This run uses the ASAP7 PDK with modified .lib files. The gates' delay, capacitance and power values were changed, so the results differ from those of the original ASAP7. The other PDK files (.lef, .gds, wire RC) are unchanged.

### src/rtl/i2c_target.sv
// I2C target: oversampled SCL/SDA, START/STOP detection, addressed write path with ACK.
// Define I2C_TARGET_READ_EN to add read support; without it read requests are NACKed.
module i2c_target #(
  parameter logic [6:0] ADDR = 7'h42,
  parameter int         SYNC = 2
) (
  input  logic       clk,
  input  logic       rst,
  input  logic       scl_in,
  input  logic       sda_in,
  output logic       sda_oe,
  output logic [7:0] rx_data,
  output logic       rx_valid,
  input  logic [7:0] tx_data,
  output logic       tx_load,
  output logic       busy
);

`ifdef I2C_TARGET_READ_EN
  typedef enum logic [2:0] {
    S_IDLE, S_ADDR, S_ADDR_ACK, S_WR_DATA, S_WR_ACK, S_RD_DATA, S_RD_ACK, S_IGNORE
  } state_t;
`else
  typedef enum logic [2:0] {
    S_IDLE, S_ADDR, S_ADDR_ACK, S_WR_DATA, S_WR_ACK, S_IGNORE
  } state_t;
`endif

  logic [SYNC-1:0] scl_sync_q, sda_sync_q;
  logic            scl_prev_q, sda_prev_q;
  logic            scl_s, sda_s;
  logic            scl_rise, scl_fall, start_det, stop_det;

  state_t          state_q;
  logic [2:0]      cnt_q;
  logic [6:0]      sr_q;
  logic            sda_oe_q;
  logic [7:0]      rx_data_q;
  logic            rx_valid_q;
  logic            busy_q;
  logic [7:0]      byte_in;
  logic            addr_hit;

`ifdef I2C_TARGET_READ_EN
  logic            rw_q;
  logic            tx_load_q;
  logic [6:0]      tx_sr_q;
`else
  logic            tx_data_unused;
  assign tx_data_unused = ^tx_data;
`endif

  // Synchronizers reset to the idle-bus level so release of rst never looks like START/STOP
  always_ff @(posedge clk or posedge rst) begin
    if (rst) begin
      scl_sync_q <= '1;
      sda_sync_q <= '1;
      scl_prev_q <= 1'b1;
      sda_prev_q <= 1'b1;
    end else begin
      scl_sync_q <= {scl_sync_q[SYNC-2:0], scl_in};
      sda_sync_q <= {sda_sync_q[SYNC-2:0], sda_in};
      scl_prev_q <= scl_s;
      sda_prev_q <= sda_s;
    end
  end

  assign scl_s     = scl_sync_q[SYNC-1];
  assign sda_s     = sda_sync_q[SYNC-1];
  assign scl_rise  = scl_s & ~scl_prev_q;
  assign scl_fall  = ~scl_s & scl_prev_q;
  assign start_det = scl_s & scl_prev_q & sda_prev_q & ~sda_s;
  assign stop_det  = scl_s & scl_prev_q & ~sda_prev_q & sda_s;

  assign byte_in   = {sr_q, sda_s};
`ifdef I2C_TARGET_READ_EN
  assign addr_hit  = (byte_in[7:1] == ADDR);
`else
  assign addr_hit  = (byte_in[7:1] == ADDR) && !byte_in[0];
`endif

  // In the ACK states sda_oe_q doubles as the phase flag: 0 = ACK not yet driven, 1 = ACK on bus
  always_ff @(posedge clk or posedge rst) begin
    if (rst) begin
      state_q    <= S_IDLE;
      cnt_q      <= 3'd7;
      sr_q       <= '0;
      sda_oe_q   <= 1'b0;
      rx_data_q  <= '0;
      rx_valid_q <= 1'b0;
      busy_q     <= 1'b0;
`ifdef I2C_TARGET_READ_EN
      rw_q       <= 1'b0;
      tx_load_q  <= 1'b0;
      tx_sr_q    <= '0;
`endif
    end else begin
      rx_valid_q <= 1'b0;
`ifdef I2C_TARGET_READ_EN
      tx_load_q  <= 1'b0;
`endif
      if (start_det) begin
        state_q  <= S_ADDR;
        cnt_q    <= 3'd7;
        sda_oe_q <= 1'b0;
        busy_q   <= 1'b0;
      end else if (stop_det) begin
        state_q  <= S_IDLE;
        cnt_q    <= 3'd7;
        sda_oe_q <= 1'b0;
        busy_q   <= 1'b0;
      end else begin
        case (state_q)
          S_ADDR: begin
            if (scl_rise) begin
              sr_q  <= byte_in[6:0];
              cnt_q <= cnt_q - 3'd1;
              if (cnt_q == 3'd0) begin
                if (addr_hit) begin
                  state_q <= S_ADDR_ACK;
                  busy_q  <= 1'b1;
                end else begin
                  state_q <= S_IGNORE;
                end
`ifdef I2C_TARGET_READ_EN
                rw_q <= byte_in[0];
`endif
              end
            end
          end

          S_ADDR_ACK, S_WR_ACK: begin
            if (scl_fall) begin
              if (!sda_oe_q) begin
                sda_oe_q <= 1'b1;
              end
`ifdef I2C_TARGET_READ_EN
              else if (state_q == S_ADDR_ACK && rw_q) begin
                state_q   <= S_RD_DATA;
                cnt_q     <= 3'd7;
                tx_load_q <= 1'b1;
                sda_oe_q  <= ~tx_data[7];
                tx_sr_q   <= tx_data[6:0];
              end
`endif
              else begin
                sda_oe_q <= 1'b0;
                state_q  <= S_WR_DATA;
              end
            end
          end

          S_WR_DATA: begin
            if (scl_rise) begin
              sr_q  <= byte_in[6:0];
              cnt_q <= cnt_q - 3'd1;
              if (cnt_q == 3'd0) begin
                rx_data_q  <= byte_in;
                rx_valid_q <= 1'b1;
                state_q    <= S_WR_ACK;
              end
            end
          end

`ifdef I2C_TARGET_READ_EN
          S_RD_DATA: begin
            if (scl_fall) begin
              cnt_q <= cnt_q - 3'd1;
              if (cnt_q == 3'd0) begin
                sda_oe_q <= 1'b0;
                state_q  <= S_RD_ACK;
              end else begin
                sda_oe_q <= ~tx_sr_q[6];
                tx_sr_q  <= {tx_sr_q[5:0], 1'b0};
              end
            end
          end

          // A fall here can only follow a rise that sampled a master ACK
          S_RD_ACK: begin
            if (scl_rise && sda_s) begin
              state_q <= S_IGNORE;
              busy_q  <= 1'b0;
            end else if (scl_fall) begin
              state_q   <= S_RD_DATA;
              cnt_q     <= 3'd7;
              tx_load_q <= 1'b1;
              sda_oe_q  <= ~tx_data[7];
              tx_sr_q   <= tx_data[6:0];
            end
          end
`endif

          default: begin
          end
        endcase
      end
    end
  end

  assign sda_oe   = sda_oe_q;
  assign rx_data  = rx_data_q;
  assign rx_valid = rx_valid_q;
  assign busy     = busy_q;
`ifdef I2C_TARGET_READ_EN
  assign tx_load  = tx_load_q;
`else
  assign tx_load  = 1'b0;
`endif

endmodule

### config.mk
export PLATFORM = asap7
export DESIGN_NAME = i2c_target
export DESIGN_NICKNAME = d
export VERILOG_FILES = /design/src/rtl/i2c_target.sv
export SDC_FILE = /design/constraint.sdc
export NUM_CORES = 1
export LEC_CHECK = 0
export BUFFER_PORTS_ARGS = -buffer_cell BUFx2_ASAP7_75t_R
export CORE_UTILIZATION = 32
export CORNER = WC
export DETAILED_ROUTE_END_ITERATION = 6
export PLACE_DENSITY = 0.51
export SYNTH_ARGS = -nofsm -noshare
export SYNTH_HDL_FRONTEND = slang
export SYNTH_SLANG_ARGS = --single-unit
export WC_NLDM_LIB_FILES = /design/modified/asap7sc7p5t_AO_RVT_SS_nldm_211120.lib /design/modified/asap7sc7p5t_INVBUF_RVT_SS_nldm_220122.lib /design/modified/asap7sc7p5t_OA_RVT_SS_nldm_211120.lib /design/modified/asap7sc7p5t_SIMPLE_RVT_SS_nldm_211120.lib /design/modified/asap7sc7p5t_SEQ_RVT_SS_nldm_220123.lib
### constraint.sdc
# times in ps, capacitances in fF
create_clock -name clk -period 1040 [get_ports clk]
set_input_delay 208 -clock clk [delete_from_list [all_inputs] [get_ports clk]]
set_output_delay 208 -clock clk [all_outputs]
set_load 0.5 [all_outputs]
### asap7_excerpts/config.mk
# From asap7/config.mk (excerpt)
# A value set with ?= is a default, which the design's own settings replace.
export DONT_USE_CELLS          = *x1p*_ASAP7* *xp*_ASAP7*
export DONT_USE_CELLS          += SDF* ICG*
export IO_PLACER_H             ?= M4
export IO_PLACER_V             ?= M5
export MIN_ROUTING_LAYER       ?= M2
export MIN_CLK_ROUTING_LAYER   ?= M4
export MAX_ROUTING_LAYER       ?= M7
### asap7_excerpts/tech.lef
# From asap7/lef/asap7_tech_1x_201209.lef (excerpt)
LAYER M1
  TYPE ROUTING ;
  DIRECTION VERTICAL ;
  PITCH 0.036 ;
  WIDTH 0.018 ;
END M1
LAYER M2
  TYPE ROUTING ;
  DIRECTION HORIZONTAL ;
  WIDTH 0.018 ;
  PITCH 0.045 0.036 ;
END M2
LAYER M3
  TYPE ROUTING ;
  DIRECTION VERTICAL ;
  PITCH 0.036 ;
  WIDTH 0.018 ;
END M3
LAYER M4
  TYPE ROUTING ;
  DIRECTION HORIZONTAL ;
  PITCH 0.048 ;
  WIDTH 0.024 ;
END M4
LAYER M5
  TYPE ROUTING ;
  DIRECTION VERTICAL ;
  PITCH 0.048 ;
  WIDTH 0.024 ;
END M5
LAYER M6
  TYPE ROUTING ;
  DIRECTION HORIZONTAL ;
  PITCH 0.064 ;
  WIDTH 0.032 ;
END M6
LAYER M7
  TYPE ROUTING ;
  DIRECTION VERTICAL ;
  PITCH 0.064 ;
  WIDTH 0.032 ;
  TYPE ROUTING ;
  DIRECTION VERTICAL ;
END M7
# From asap7/lef/asap7sc7p5t_28_R_1x_220121a.lef (excerpt)
SITE asap7sc7p5t
  CLASS CORE ;
  SIZE 0.054 BY 0.270 ;
END asap7sc7p5t
### asap7_excerpts/setRC.tcl
# From asap7/setRC.tcl (excerpt)
# Resistance in kohm and capacitance in fF, per um of wire. Final timing uses extracted values instead.
set_layer_rc -layer M2 -resistance 4.62311E-02 -capacitance 1.84542E-01
set_layer_rc -layer M3 -resistance 3.63251E-02 -capacitance 1.53955E-01
set_layer_rc -layer M4 -resistance 2.03083E-02 -capacitance 1.89434E-01
set_layer_rc -layer M5 -resistance 1.93005E-02 -capacitance 1.71593E-01
set_layer_rc -layer M6 -resistance 1.18619E-02 -capacitance 1.76146E-01
set_layer_rc -layer M7 -resistance 1.25311E-02 -capacitance 1.47030E-01
set_wire_rc -signal -resistance 3.23151E-02 -capacitance 1.73323E-01
set_wire_rc -clock -resistance 5.13971E-02 -capacitance 1.44549E-01
### asap7_excerpts/modified/cells.lib
/* modified .lib: these are not the original PDK's values */
/* An excerpt, not the whole library; the values are the modified ones that the flow read. It holds,
   for a selection of cell families, the type with the most total area after synthesis. It also
   covers part of the worst setup path after layout. Delay tables are given for some arcs of that
   path, cut to the rows and columns near its slews and loads. Where several tables fit an arc's
   edges, the slowest sets its delay; tables that set no delay on this path are left out. The other
   tables are samples, cut to their first index points. Units and nominal conditions, the same in
   each file, are given once. Everything else is left out. */
/* /design/modified/asap7sc7p5t_AO_RVT_SS_nldm_211120.lib (modified) */
library (asap7sc7p5t_AO_RVT_SS_nldm_211120) {
  delay_model : table_lookup;
  capacitive_load_unit (1,ff);
  leakage_power_unit : "1pW";
  time_unit : "1ps";
  voltage_unit : "1V";
  nom_voltage : 0.63;
  lu_table_template (delay_template_7x7_x1) {
    variable_1 : input_net_transition;
    variable_2 : total_output_net_capacitance;
  }
  cell (AO21x1_ASAP7_75t_R) {
    area : 0.08748;
    leakage_power () {
      value : 1372.19;
    }
    pin (Y) {
      direction : output;
      function : "(A1 * A2) + (B)";
      timing () {
        related_pin : "A1";
        timing_sense : positive_unate;
        timing_type : combinational;
        cell_rise (delay_template_7x7_x1) {
          index_1 ("5, 10, 20");
          index_2 ("0.72, 1.44, 2.88");
          values ( \
            "29.4365, 35.7004, 47.2409", \
            "30.9428, 37.2104, 48.7493", \
            "33.8563, 40.083, 51.6257" \
          );
        }
      }
    }
    pin (A1) {
      direction : input;
      capacitance : 0.694583;
      rise_capacitance : 0.694583;
      fall_capacitance : 0.684531;
    }
    pin (A2) {
      direction : input;
      capacitance : 0.71314;
      rise_capacitance : 0.712819;
      fall_capacitance : 0.71314;
    }
    pin (B) {
      direction : input;
      capacitance : 0.71434;
      rise_capacitance : 0.70921;
      fall_capacitance : 0.71434;
    }
  }
}
/* /design/modified/asap7sc7p5t_INVBUF_RVT_SS_nldm_220122.lib (modified) */
library (asap7sc7p5t_INVBUF_RVT_SS_nldm_211120) {
  lu_table_template (delay_template_7x7_x1) {
    variable_1 : input_net_transition;
    variable_2 : total_output_net_capacitance;
  }
  cell (BUFx2_ASAP7_75t_R) {
    area : 0.0729;
    leakage_power () {
      value : 1829.32;
    }
    pin (Y) {
      direction : output;
      function : "A";
      timing () {
        related_pin : "A";
        timing_sense : positive_unate;
        timing_type : combinational;
        cell_rise (delay_template_7x7_x1) {
          index_1 ("5, 10, 20");
          index_2 ("1.44, 2.88");
          values ( \
            "27.336, 33.2694", \
            "29.4607, 35.4207", \
            "33.4846, 39.3908" \
          );
        }
      }
    }
    pin (A) {
      direction : input;
      capacitance : 0.764815;
      rise_capacitance : 0.764815;
      fall_capacitance : 0.764626;
    }
  }
  cell (INVx1_ASAP7_75t_R) {
    area : 0.04374;
    leakage_power () {
      value : 820.303;
    }
    pin (Y) {
      direction : output;
      function : "!A";
    }
    pin (A) {
      direction : input;
      capacitance : 0.64243;
      rise_capacitance : 0.64243;
      fall_capacitance : 0.641704;
    }
  }
  cell (INVx2_ASAP7_75t_R) {
    area : 0.05832;
    pin (Y) {
      direction : output;
      function : "!A";
      timing () {
        related_pin : "A";
        timing_sense : negative_unate;
        timing_type : combinational;
        cell_rise (delay_template_7x7_x1) {
          index_1 ("160, 320");
          index_2 ("2.88, 5.76");
          values ( \
            "66.8726, 95.6342", \
            "88.1955, 128.172" \
          );
        }
      }
    }
    pin (A) {
      direction : input;
      capacitance : 1.23139;
      rise_capacitance : 1.23139;
      fall_capacitance : 1.22949;
    }
  }
}
/* /design/modified/asap7sc7p5t_OA_RVT_SS_nldm_211120.lib (modified) */
library (asap7sc7p5t_OA_RVT_SS_nldm_211120) {
  lu_table_template (delay_template_7x7_x1) {
    variable_1 : input_net_transition;
    variable_2 : total_output_net_capacitance;
  }
  power_lut_template (power_template_7x7_x1) {
    variable_1 : input_transition_time;
    variable_2 : total_output_net_capacitance;
  }
  cell (OA21x2_ASAP7_75t_R) {
    area : 0.10206;
    leakage_power () {
      value : 2046.46;
    }
    pin (Y) {
      direction : output;
      function : "(A1 * B) + (A2 * B)";
      internal_power () {
        related_pin : "B";
        when : "(!A1 * A2)";
        rise_power (power_template_7x7_x1) {
          index_1 ("5, 10");
          index_2 ("1.44, 2.88, 5.76");
          values ( \
            "0.118382, 0.123583, 0.128428", \
            "0.116726, 0.121743, 0.126672" \
          );
        }
      }
    }
    pin (A1) {
      direction : input;
      capacitance : 0.554045;
      rise_capacitance : 0.548997;
      fall_capacitance : 0.554045;
    }
    pin (A2) {
      direction : input;
      capacitance : 0.586358;
      rise_capacitance : 0.586358;
      fall_capacitance : 0.585517;
    }
    pin (B) {
      direction : input;
      capacitance : 0.574137;
      rise_capacitance : 0.574137;
      fall_capacitance : 0.567591;
    }
  }
  cell (OA33x2_ASAP7_75t_R) {
    area : 0.1458;
    pin (Y) {
      direction : output;
      function : "(A1 * B1) + (A1 * B2) + (A1 * B3) + (A2 * B1) + (A2 * B2) + (A2 * B3) + (A3 * B1) + (A3 * B2) + (A3 * B3)";
      timing () {
        related_pin : "A2";
        timing_sense : positive_unate;
        timing_type : combinational;
        when : "(!A1 * !A3 * B1 * B2 * !B3)";
        cell_fall (delay_template_7x7_x1) {
          index_1 ("40, 80, 160");
          index_2 ("1.44, 2.88");
          values ( \
            "86.6128, 95.3247", \
            "98.0604, 106.758", \
            "117.048, 126.163" \
          );
        }
      }
    }
    pin (A1) {
      direction : input;
      capacitance : 0.513508;
      rise_capacitance : 0.513507;
      fall_capacitance : 0.513508;
    }
    pin (A2) {
      direction : input;
      capacitance : 0.483066;
      rise_capacitance : 0.483066;
      fall_capacitance : 0.481612;
    }
    pin (A3) {
      direction : input;
      capacitance : 0.54972;
      rise_capacitance : 0.54972;
      fall_capacitance : 0.542013;
    }
    pin (B1) {
      direction : input;
      capacitance : 0.547921;
      rise_capacitance : 0.543201;
      fall_capacitance : 0.547921;
    }
    pin (B2) {
      direction : input;
      capacitance : 0.526616;
      rise_capacitance : 0.522802;
      fall_capacitance : 0.526616;
    }
    pin (B3) {
      direction : input;
      capacitance : 0.586741;
      rise_capacitance : 0.586741;
      fall_capacitance : 0.586378;
    }
  }
  cell (OAI22x1_ASAP7_75t_R) {
    area : 0.1458;
    pin (Y) {
      direction : output;
      function : "(!A1 * !A2) + (!B1 * !B2)";
      timing () {
        related_pin : "B1";
        timing_sense : negative_unate;
        timing_type : combinational;
        when : "(A1 * A2 * !B2)";
        cell_rise (delay_template_7x7_x1) {
          index_1 ("10, 20, 40");
          index_2 ("0.72, 1.44");
          values ( \
            "23.6043, 29.3921", \
            "26.7729, 32.558", \
            "32.3235, 38.7515" \
          );
        }
      }
    }
    pin (A1) {
      direction : input;
      capacitance : 1.06528;
      rise_capacitance : 1.05678;
      fall_capacitance : 1.06528;
    }
    pin (A2) {
      direction : input;
      capacitance : 1.21477;
      rise_capacitance : 1.21477;
      fall_capacitance : 1.2126;
    }
    pin (B1) {
      direction : input;
      capacitance : 0.972188;
      rise_capacitance : 0.972188;
      fall_capacitance : 0.969479;
    }
    pin (B2) {
      direction : input;
      capacitance : 1.12155;
      rise_capacitance : 1.12155;
      fall_capacitance : 1.10962;
    }
  }
}
/* /design/modified/asap7sc7p5t_SIMPLE_RVT_SS_nldm_211120.lib (modified) */
library (asap7sc7p5t_SIMPLE_RVT_SS_nldm_211120) {
  lu_table_template (delay_template_7x7_x1) {
    variable_1 : input_net_transition;
    variable_2 : total_output_net_capacitance;
  }
  power_lut_template (power_template_7x7_x1) {
    variable_1 : input_transition_time;
    variable_2 : total_output_net_capacitance;
  }
  cell (AND2x2_ASAP7_75t_R) {
    area : 0.08748;
    leakage_power () {
      value : 1535.75;
    }
    pin (Y) {
      direction : output;
      function : "(A * B)";
    }
    pin (A) {
      direction : input;
      capacitance : 0.666769;
      rise_capacitance : 0.666769;
      fall_capacitance : 0.651359;
    }
    pin (B) {
      direction : input;
      capacitance : 0.730678;
      rise_capacitance : 0.729933;
      fall_capacitance : 0.730678;
    }
  }
  cell (AND5x2_ASAP7_75t_R) {
    area : 0.2916;
    pin (Y) {
      direction : output;
      function : "(A * B * C * D * E)";
      timing () {
        related_pin : "A";
        timing_sense : positive_unate;
        timing_type : combinational;
        cell_rise (delay_template_7x7_x1) {
          index_1 ("40, 80, 160, 320");
          index_2 ("5.76, 11.52");
          values ( \
            "122.98, 159.12", \
            "139.435, 175.627", \
            "162.251, 199.019", \
            "194.871, 231.616" \
          );
        }
      }
    }
    pin (A) {
      direction : input;
      capacitance : 1.38691;
      rise_capacitance : 1.38306;
      fall_capacitance : 1.38691;
    }
    pin (B) {
      direction : input;
      capacitance : 1.3188;
      rise_capacitance : 1.3188;
      fall_capacitance : 1.2728;
    }
    pin (C) {
      direction : input;
      capacitance : 1.35935;
      rise_capacitance : 1.35935;
      fall_capacitance : 1.3124;
    }
    pin (D) {
      direction : input;
      capacitance : 1.31416;
      rise_capacitance : 1.31416;
      fall_capacitance : 1.25631;
    }
    pin (E) {
      direction : input;
      capacitance : 1.29342;
      rise_capacitance : 1.29342;
      fall_capacitance : 1.23699;
    }
  }
  cell (NAND2x1_ASAP7_75t_R) {
    area : 0.08748;
    leakage_power () {
      value : 805.721;
    }
    pin (Y) {
      direction : output;
      function : "(!A) + (!B)";
      timing () {
        related_pin : "A";
        timing_sense : negative_unate;
        timing_type : combinational;
        cell_rise (delay_template_7x7_x1) {
          index_1 ("5, 10, 20");
          index_2 ("0.72, 1.44");
          values ( \
            "19.3231, 25.4502", \
            "21.4456, 27.6253", \
            "26.0124, 32.1546" \
          );
        }
      }
      internal_power () {
        related_pin : "B";
        rise_power (power_template_7x7_x1) {
          index_1 ("5, 10");
          index_2 ("0.72, 1.44, 2.88");
          values ( \
            "0.120771, 0.124548, 0.127296", \
            "0.11581, 0.12054, 0.123816" \
          );
        }
      }
    }
    pin (A) {
      direction : input;
      capacitance : 1.16537;
      rise_capacitance : 1.16537;
      fall_capacitance : 1.12445;
    }
    pin (B) {
      direction : input;
      capacitance : 1.1648;
      rise_capacitance : 1.16468;
      fall_capacitance : 1.1648;
    }
  }
  cell (NOR3x1_ASAP7_75t_R) {
    area : 0.16038;
    leakage_power () {
      value : 2257.75;
    }
    pin (Y) {
      direction : output;
      function : "(!A * !B * !C)";
      timing () {
        related_pin : "A";
        timing_sense : negative_unate;
        timing_type : combinational;
        cell_fall (delay_template_7x7_x1) {
          index_1 ("80, 160");
          index_2 ("0.72, 1.44, 2.88");
          values ( \
            "51.1283, 62.6796, 80.7117", \
            "71.0623, 86.3245, 111.443" \
          );
        }
      }
    }
    pin (A) {
      direction : input;
      capacitance : 1.64474;
      rise_capacitance : 1.64474;
      fall_capacitance : 1.63849;
    }
    pin (B) {
      direction : input;
      capacitance : 1.59434;
      rise_capacitance : 1.54654;
      fall_capacitance : 1.59434;
    }
    pin (C) {
      direction : input;
      capacitance : 1.53433;
      rise_capacitance : 1.47716;
      fall_capacitance : 1.53433;
    }
  }
  cell (OR4x1_ASAP7_75t_R) {
    area : 0.10206;
    leakage_power () {
      value : 836.69;
    }
    pin (Y) {
      direction : output;
      function : "(A) + (B) + (C) + (D)";
      timing () {
        related_pin : "A";
        timing_sense : positive_unate;
        timing_type : combinational;
        cell_rise (delay_template_7x7_x1) {
          index_1 ("5, 10");
          index_2 ("0.72, 1.44");
          values ( \
            "30.7398, 38.5212", \
            "33.728, 41.5109" \
          );
        }
      }
    }
    pin (A) {
      direction : input;
      capacitance : 0.626006;
      rise_capacitance : 0.626006;
      fall_capacitance : 0.622822;
    }
    pin (B) {
      direction : input;
      capacitance : 0.576164;
      rise_capacitance : 0.568934;
      fall_capacitance : 0.576164;
    }
    pin (C) {
      direction : input;
      capacitance : 0.571614;
      rise_capacitance : 0.56268;
      fall_capacitance : 0.571614;
    }
    pin (D) {
      direction : input;
      capacitance : 0.593189;
      rise_capacitance : 0.582279;
      fall_capacitance : 0.593189;
    }
  }
  cell (TIEHIx1_ASAP7_75t_R) {
    area : 0.04374;
    leakage_power () {
      value : 0.947957;
    }
    pin (H) {
      direction : output;
      function : "1";
    }
  }
  cell (XNOR2x2_ASAP7_75t_R) {
    area : 0.16038;
    leakage_power () {
      value : 2295.97;
    }
    pin (Y) {
      direction : output;
      function : "(A * B) + (!A * !B)";
      timing () {
        related_pin : "A";
        timing_sense : positive_unate;
        timing_type : combinational;
        when : "B";
        cell_rise (delay_template_7x7_x1) {
          index_1 ("5, 10");
          index_2 ("1.44, 2.88, 5.76");
          values ( \
            "43.8272, 51.9156, 65.8908", \
            "45.6461, 53.7373, 67.7139" \
          );
        }
      }
    }
    pin (A) {
      direction : input;
      capacitance : 1.04654;
      rise_capacitance : 1.0456;
      fall_capacitance : 1.04654;
    }
    pin (B) {
      direction : input;
      capacitance : 0.996198;
      rise_capacitance : 0.996198;
      fall_capacitance : 0.897432;
    }
  }
}
/* /design/modified/asap7sc7p5t_SEQ_RVT_SS_nldm_220123.lib (modified) */
library (asap7sc7p5t_SEQ_RVT_SS_nldm_220123) {
  lu_table_template (delay_template_7x7) {
    variable_1 : input_net_transition;
    variable_2 : total_output_net_capacitance;
  }
  power_lut_template (passive_power_template_7x1) {
    variable_1 : input_transition_time;
  }
  cell (DFFASRHQNx1_ASAP7_75t_R) {
    area : 0.37908;
    leakage_power () {
      value : 4284.7;
    }
    pin (QN) {
      direction : output;
      function : "IQN";
      timing () {
        related_pin : "CLK";
        timing_sense : non_unate;
        timing_type : rising_edge;
        cell_fall (delay_template_7x7) {
          index_1 ("20, 40, 80, 160");
          index_2 ("5.76, 11.52");
          values ( \
            "220.963, 276.522", \
            "232.693, 288.311", \
            "251.518, 307.146", \
            "278.146, 333.807" \
          );
        }
      }
    }
    pin (CLK) {
      direction : input;
      capacitance : 0.433982;
      rise_capacitance : 0.433982;
      fall_capacitance : 0.433396;
      internal_power () {
        when : "(!D * !RESETN * !SETN * !QN)";
        rise_power (passive_power_template_7x1) {
          index_1 ("5, 10");
          values ( \
            "0.290807, 0.288654" \
          );
        }
      }
    }
    pin (D) {
      direction : input;
      capacitance : 0.527811;
      rise_capacitance : 0.527811;
      fall_capacitance : 0.521693;
    }
    pin (RESETN) {
      direction : input;
      capacitance : 0.704025;
      rise_capacitance : 0.704025;
      fall_capacitance : 0.701066;
    }
    pin (SETN) {
      direction : input;
      capacitance : 1.02641;
      rise_capacitance : 1.02641;
      fall_capacitance : 1.0259;
    }
    ff (IQN,IQNN) {
      clear : "!SETN";
      clocked_on : "CLK";
      next_state : "!D";
      preset : "!RESETN";
    }
  }
}
Results with the modified .lib:
; Word level (Yosys, flattened, before mapping)
; Cells that the tools add are included.
[op_classes]
n_mux = 30
eq_ne = 11
multipliers = 0
reduce_logical = 19
n_bitwise = 13
magnitude_cmp = 0
n_addsub = 1
n_div = 0
shift = 0
[op_table]
columns = op, count
row1 = $mux W3, 13
row2 = $ne A4 B4 Y1 const B, 6
row3 = $reduce_bool A3 Y1, 7
row4 = $mux W1, 16
row5 = $pmux W3 S3, 1
row6 = $reduce_and A4 Y1, 2
row7 = $and A1 B1 Y1, 7
row8 = $eq A7 B7 Y1 const B, 1
row9 = $reduce_and A7 Y1, 1
row10 = $eq A3 B2 Y1 const B, 2
row11 = $not A1 Y1, 6
row12 = $reduce_and A5 Y1, 1
row13 = $reduce_bool A5 Y1, 1
row14 = $reduce_and A2 Y1, 2
row15 = $reduce_or A2 Y1, 2
row16 = $eq A3 B1 Y1 const B, 1
row17 = $eq A3 B3 Y1 const B, 1
row18 = $logic_not A3 Y1, 1
row19 = $sub A3 B1 Y3 const B, 1
row20 = $logic_and A1 B1 Y1, 1
row21 = $logic_not A1 Y1, 1
[totals]
latch_bits = 0
out_inout_bits = 12
wordCells = 85
mem_bits_rw = 0
romBits = 0
regBits = 30
memories = 0

; Logic depth before layout (Yosys ltp)
[depth]
ltp_word = 8
ltp_mapped = 8
ltp_nobuf = 6

; Worst setup path before layout
; Ideal clock, no wire load.
[synth_timing]
kind = register to register
start = reg state_q[2]
end = reg state_q[2]
required_time_ps = 960.7
path_stages_with_launch = 6
n_path_buf = 0
setup_ps = 79.3
period_less_slack_ps = 752.6
path_slack_ps = 287.4
arrival_ps = 673.3
path_cell_list = DFFASRHQNx1 XOR2x2 AND5x2 NOR3x1 OA33x2 OAI22x1
[synth_via]
elab_chain_len = 5
word_cells_on_any_way = 16
[synth_rtl]
columns = item, line
row1 = from (decl), 34  ; state_t state_q;
row2 = from (signal assigned), 85  ; state_q <= S_IDLE;
row3 = from (signal assigned), 103  ; state_q <= S_ADDR;
row4 = from (signal assigned), 108  ; state_q <= S_IDLE;
row5 = $eq A3 B2 Y1 / $eq A3 B3 Y1 (equally long branches), 113  ; case (state_q)
row6 = $reduce_or A2 Y1, 113
row7 = $pmux W3 S3, 113
row8 = $mux W3, 107  ; end else if (stop_det) begin
row9 = $mux W3, 102  ; if (start_det) begin
; Several ways; a longest one is shown, not always the timed one.
; A chain may end at the register's enable or synchronous reset.

; Worst setup path in the final report
[layout_timing]
start = reg scl_sync_q[1]
end = reg state_q[2]
[layout_via]
elab_chain_len = 5
word_cells_on_any_way = 18
[layout_rtl]
columns = item, line
row1 = from (decl), 29  ; logic [SYNC-1:0] scl_sync_q, sda_sync_q;
row2 = from (signal assigned), 61  ; scl_sync_q <= {scl_sync_q[SYNC-2:0], scl_in};
row3 = $and A1 B1 Y1, "72, 73"
row4 = "$and A1 B1 Y1, on equally long branches (2 in series)", "72, 73"
row5 = "$ne A4 B4 Y1 (no source line), or another cell as far along", -
row6 = $reduce_and A7 Y1 (no source line) / $mux W3 (equally long branches), -
; Several ways; a longest one is shown, not always the timed one.

; Cells and area after synthesis, for the excerpt's cell types
[synth_cells_by_type]
columns = cell_type, count, area_um2
row1 = DFFASRHQNx1, 30, 11.372
row2 = OA21x2, 13, 1.327
row3 = NAND2x1, 15, 1.312
row4 = INVx1, 21, 0.919
row5 = AND2x2, 8, 0.700
row6 = AND5x2, 2, 0.583
row7 = AO21x1, 6, 0.525
row8 = XNOR2x2, 3, 0.481
row9 = NOR3x1, 2, 0.321
row10 = BUFx2, 3, 0.219
row11 = OR4x1, 2, 0.204
row12 = OA33x2, 1, 0.146
row13 = OAI22x1, 1, 0.146
row14 = INVx2, 2, 0.117
row15 = TIEHIx1, 1, 0.044
row16 = other types (16), 30, 3.339
row17 = all cells, 140, 21.753

; Worst setup path after layout, arc by arc
; Loads are pin plus wire capacitance. Wire resistance can move a delay away from a plain table lookup.
[layout_launch]
kind = register to register
launch_clock_arrival_ps = 91.3
[layout_path_arcs]
columns = cell_type, arc, edge_in_out, wire_delay_in_ps, in_slew_ps, load_fF, cell_delay_ps, out_arrival_ps
row1 = DFFASRHQNx1, CLK -> QN, rise -> fall, 0.0, 50.8, 8.91, 267.5, 358.8
row2 = INVx2, A -> Y, fall -> rise, 1.5, 206.9, 3.07, 75.2, 435.5
row3 = AND5x2, A -> Y, rise -> rise, 0.2, 99.4, 8.07, 158.9, 594.6
row4 = NOR3x1, A -> Y, rise -> fall, 1.1, 134.5, 2.59, 96.9, 692.6
row5 = OA33x2, A2 -> Y, fall -> fall, 0.1, 130.8, 1.11, 108.1, 800.7
row6 = OAI22x1, B1 -> Y, fall -> rise, 0.1, 34.4, 0.82, 31.6, 832.4
[layout_path_end]
arrival_ps = 832.5
required_time_ps = 1071.1
path_slack_ps = 238.6

Results with the modified .lib:
==> impl_metrics.tcl <==
set metrics [dict create \
    cp_max_fo 8 \
    viasPerCell 5.50 \
    status "finished, final reports clean" \
    nFillCells 353 \
    yosysTopAreaCell "DFFASRHQNx1" \
    route.m4.wl_um 20 \
    required_ps 1071 \
    rsz0062_at_grt "false" \
    tightestPinTransition_ps 253 \
    hold_viol_final 0 \
    vias 1352 \
    clock_sinks 30 \
    final_core_util_pct 38.9 \
    routed_wl_um 372 \
    grt_max_degree 19 \
    layout.cells.non_filler 246 \
    synth-main-ff-cell "DFFASRHQNx1" \
    overflow 0 \
    cap_violations 0 \
    io_pins 24 \
    drt_iter0_drc 26 \
    ys_seq_area_share_pct 52.3 \
    drc 0 \
    hp-class "input pin to register" \
    cp.arrival_ps 833 \
    path_class "register to register" \
    synthDistinctLibCells 31 \
    final_nets 197 \
    post_cts_resized 0 \
    grtUsageTotal_pct 4.74 \
    postCtsHoldBufs 0 \
    gp_congestion 0.548 \
    grt_pass1_wl_um 603 \
    setup_viol 0 \
    maxSlewViolCount 0 \
    drive_above_1_share_pct 33.3 \
    synthTopCellsByCount "DFFASRHQNx1, INVx1, NAND2x1" \
    portBuffers 14 \
    num_antenna_cells 0 \
    fin_tns_setup_ps 0 \
    synth-warning-count 1 \
    die_w_um 10.2 \
    endpoint_kind "register" \
    clkTransAtPathRegs_ps 52 \
    wl_per_cell_um 1.51 \
    synthesis.area_um2 21.8 \
    clkLatencyLatePin_ps 95 \
    period_share_pct 77.1 \
    p_leak_nw 227 \
    m2_usage_pct 9.77 \
    m2_length_um 145 \
    min_from "sda_in" \
    r2r_start "scl_sync_q[1]" \
    async_reset_ff_share_pct 100 \
    m3_length_um 188 \
    gr-usage-m4_pct 2.00 \
    avgSynthCellArea_um2 0.155 \
    yosysTopAreaCellShare_pct 52.3 \
    rows 30 \
    syn_inst 140 \
    grt_pass1_vias 1333 \
    startpoint "scl_sync_q[1]" \
    dr.pass1.iters 4 \
    cts_buffers 5 \
    htreeDepth 2 \
    grt_busiest_layer "M2" \
    max_freq_ghz 1.25 \
    die_y_um 10.2 \
    m3_usage_pct 9.26 \
    synth_most_common_cell "DFFASRHQNx1" \
    core-area_um2 66.5 \
    synth_area_leaders "DFFASRHQNx1, OA21x2, NAND2x1, INVx1, AND2x2" \
    root_buffer "BUFx2" \
    dp_hpwl_um 271 \
    dieArea_um2 105 \
    maxSlewHeadroom_pct 20.9 \
    ir_drop_uv 779 \
    finalClockSkew_ps 10.9 \
    placedCellCount 238 \
    start_util_pct 32.7 \
    post-cts-setup-buffers 0 \
    r2r_setup_slack_ps 239 \
    synth_seq_cells 30 \
    syn_to_final_growth_pct 18.8 \
    p_per_area_mw_per_mm2 3190 \
    ctsLongestPathBuffers 2 \
    ant_nets 0 \
    placed_area_um2 25.2 \
    stdcell_area_um2 25.8 \
    period_minus_slack_ps 801 \
    cts_tree "built" \
    worst_setup_path_start_kind "register" \
    p_total_uw 82.3 \
]
## final cells by class
class	count	area (um^2)	area share, %
timing repair buffer	16	1.17	4.51
tie	31	1.36	5.25
multi-input combinational	78	8.51	33.0
sequential	30	11.4	44.0
inverter	23	1.05	4.06
tap	60	1.75	6.77
clock inverter	2	0.146	0.564
clock buffer	6	0.481	1.86
## per-stage QoR
step	hold slack, ps	worst slack, ps
after floorplan	121	287
after global placement	122	252
after detailed placement	123	251
after CTS	83.1	241
after global routing	76.8	217
final	87.9	239
## path summary, 6_finish.rpt
check | endpoint | cells after the start
worst max-delay path | state_q[2] | 5
worst min-delay path | sda_sync_q[0] | 1
worst max register to register | state_q[2] | 5
worst min register to register | scl_sync_q[1] | 1
max in group asynchronous | cnt_q[2] | 3
min in group asynchronous | rx_data[2] | 2
## state kept, by name, indices dropped and copies added (netlist names)
register	flops
sda_sync_q	2
busy	1
sr_q	7
sda_oe	1
rx_valid	1
state_q	3
scl_prev_q	1
scl_sync_q	2
rx_data	8
sda_prev_q	1
cnt_q	3
## power breakdown
part           internal (mW)  total [mW]  switching (mW)  leakage, nW
Sequential            0.0386      0.0454         0.00669         74.7
Combinational        0.00859      0.0189          0.0102          144
Clock                0.00792      0.0180          0.0101         9.09
## routing by layer
| metal | vias to the layer above | share of wire, % |
|---|---|---|
| M7 | - | 0 |
| M3 | 49 | 51 |
| M5 | 0 | 4.6 |
| M2 | 768 | 39 |
| M6 | 0 | 0 |
| M1 | 518 | - |
| M4 | 17 | 5.4 |
## cells by family (layout without fill, tap and decap cells)
logic type,after synthesis,in the layout,share of synthesized area (%)
other,2,31,0.402
AO/OA/AOI/OAI,30,30,14.9
AND/OR/NAND/NOR,43,43,20.6
flip-flops,30,30,52.3
XOR/XNOR,5,5,3.69
buffers and inverters,30,47,8.18
## worst max-delay path, cell delays in order (launching register included)
cell and delay [ps]:
DFFASRHQNx1 268, INVx2 75, AND5x2 159, NOR3x1 97
OA33x2 108, OAI22x1 32
## cells in the final DEF (no fill, tap or decap), types with 2 or more instances in the layout
master	Yosys	final
OA21x2	13	13
BUFx2	3	21
INVx1	21	20
AO32x1	2	2
NAND2x1	15	15
AND5x2	2	2
NOR3x1	2	2
DFFASRHQNx1	30	30
AND4x1	3	3
OA211x2	2	2
NOR2x1	2	2
AND3x1	4	4
AND4x2	2	2
AND2x2	8	8
XOR2x2	2	2
INVx2	2	4
AOI21x1	4	4
OR4x1	2	2
AO21x1	6	6
TIEHIx1	1	30
OR3x1	2	2
XNOR2x2	3	3
(Power assumes the default switching activity.)
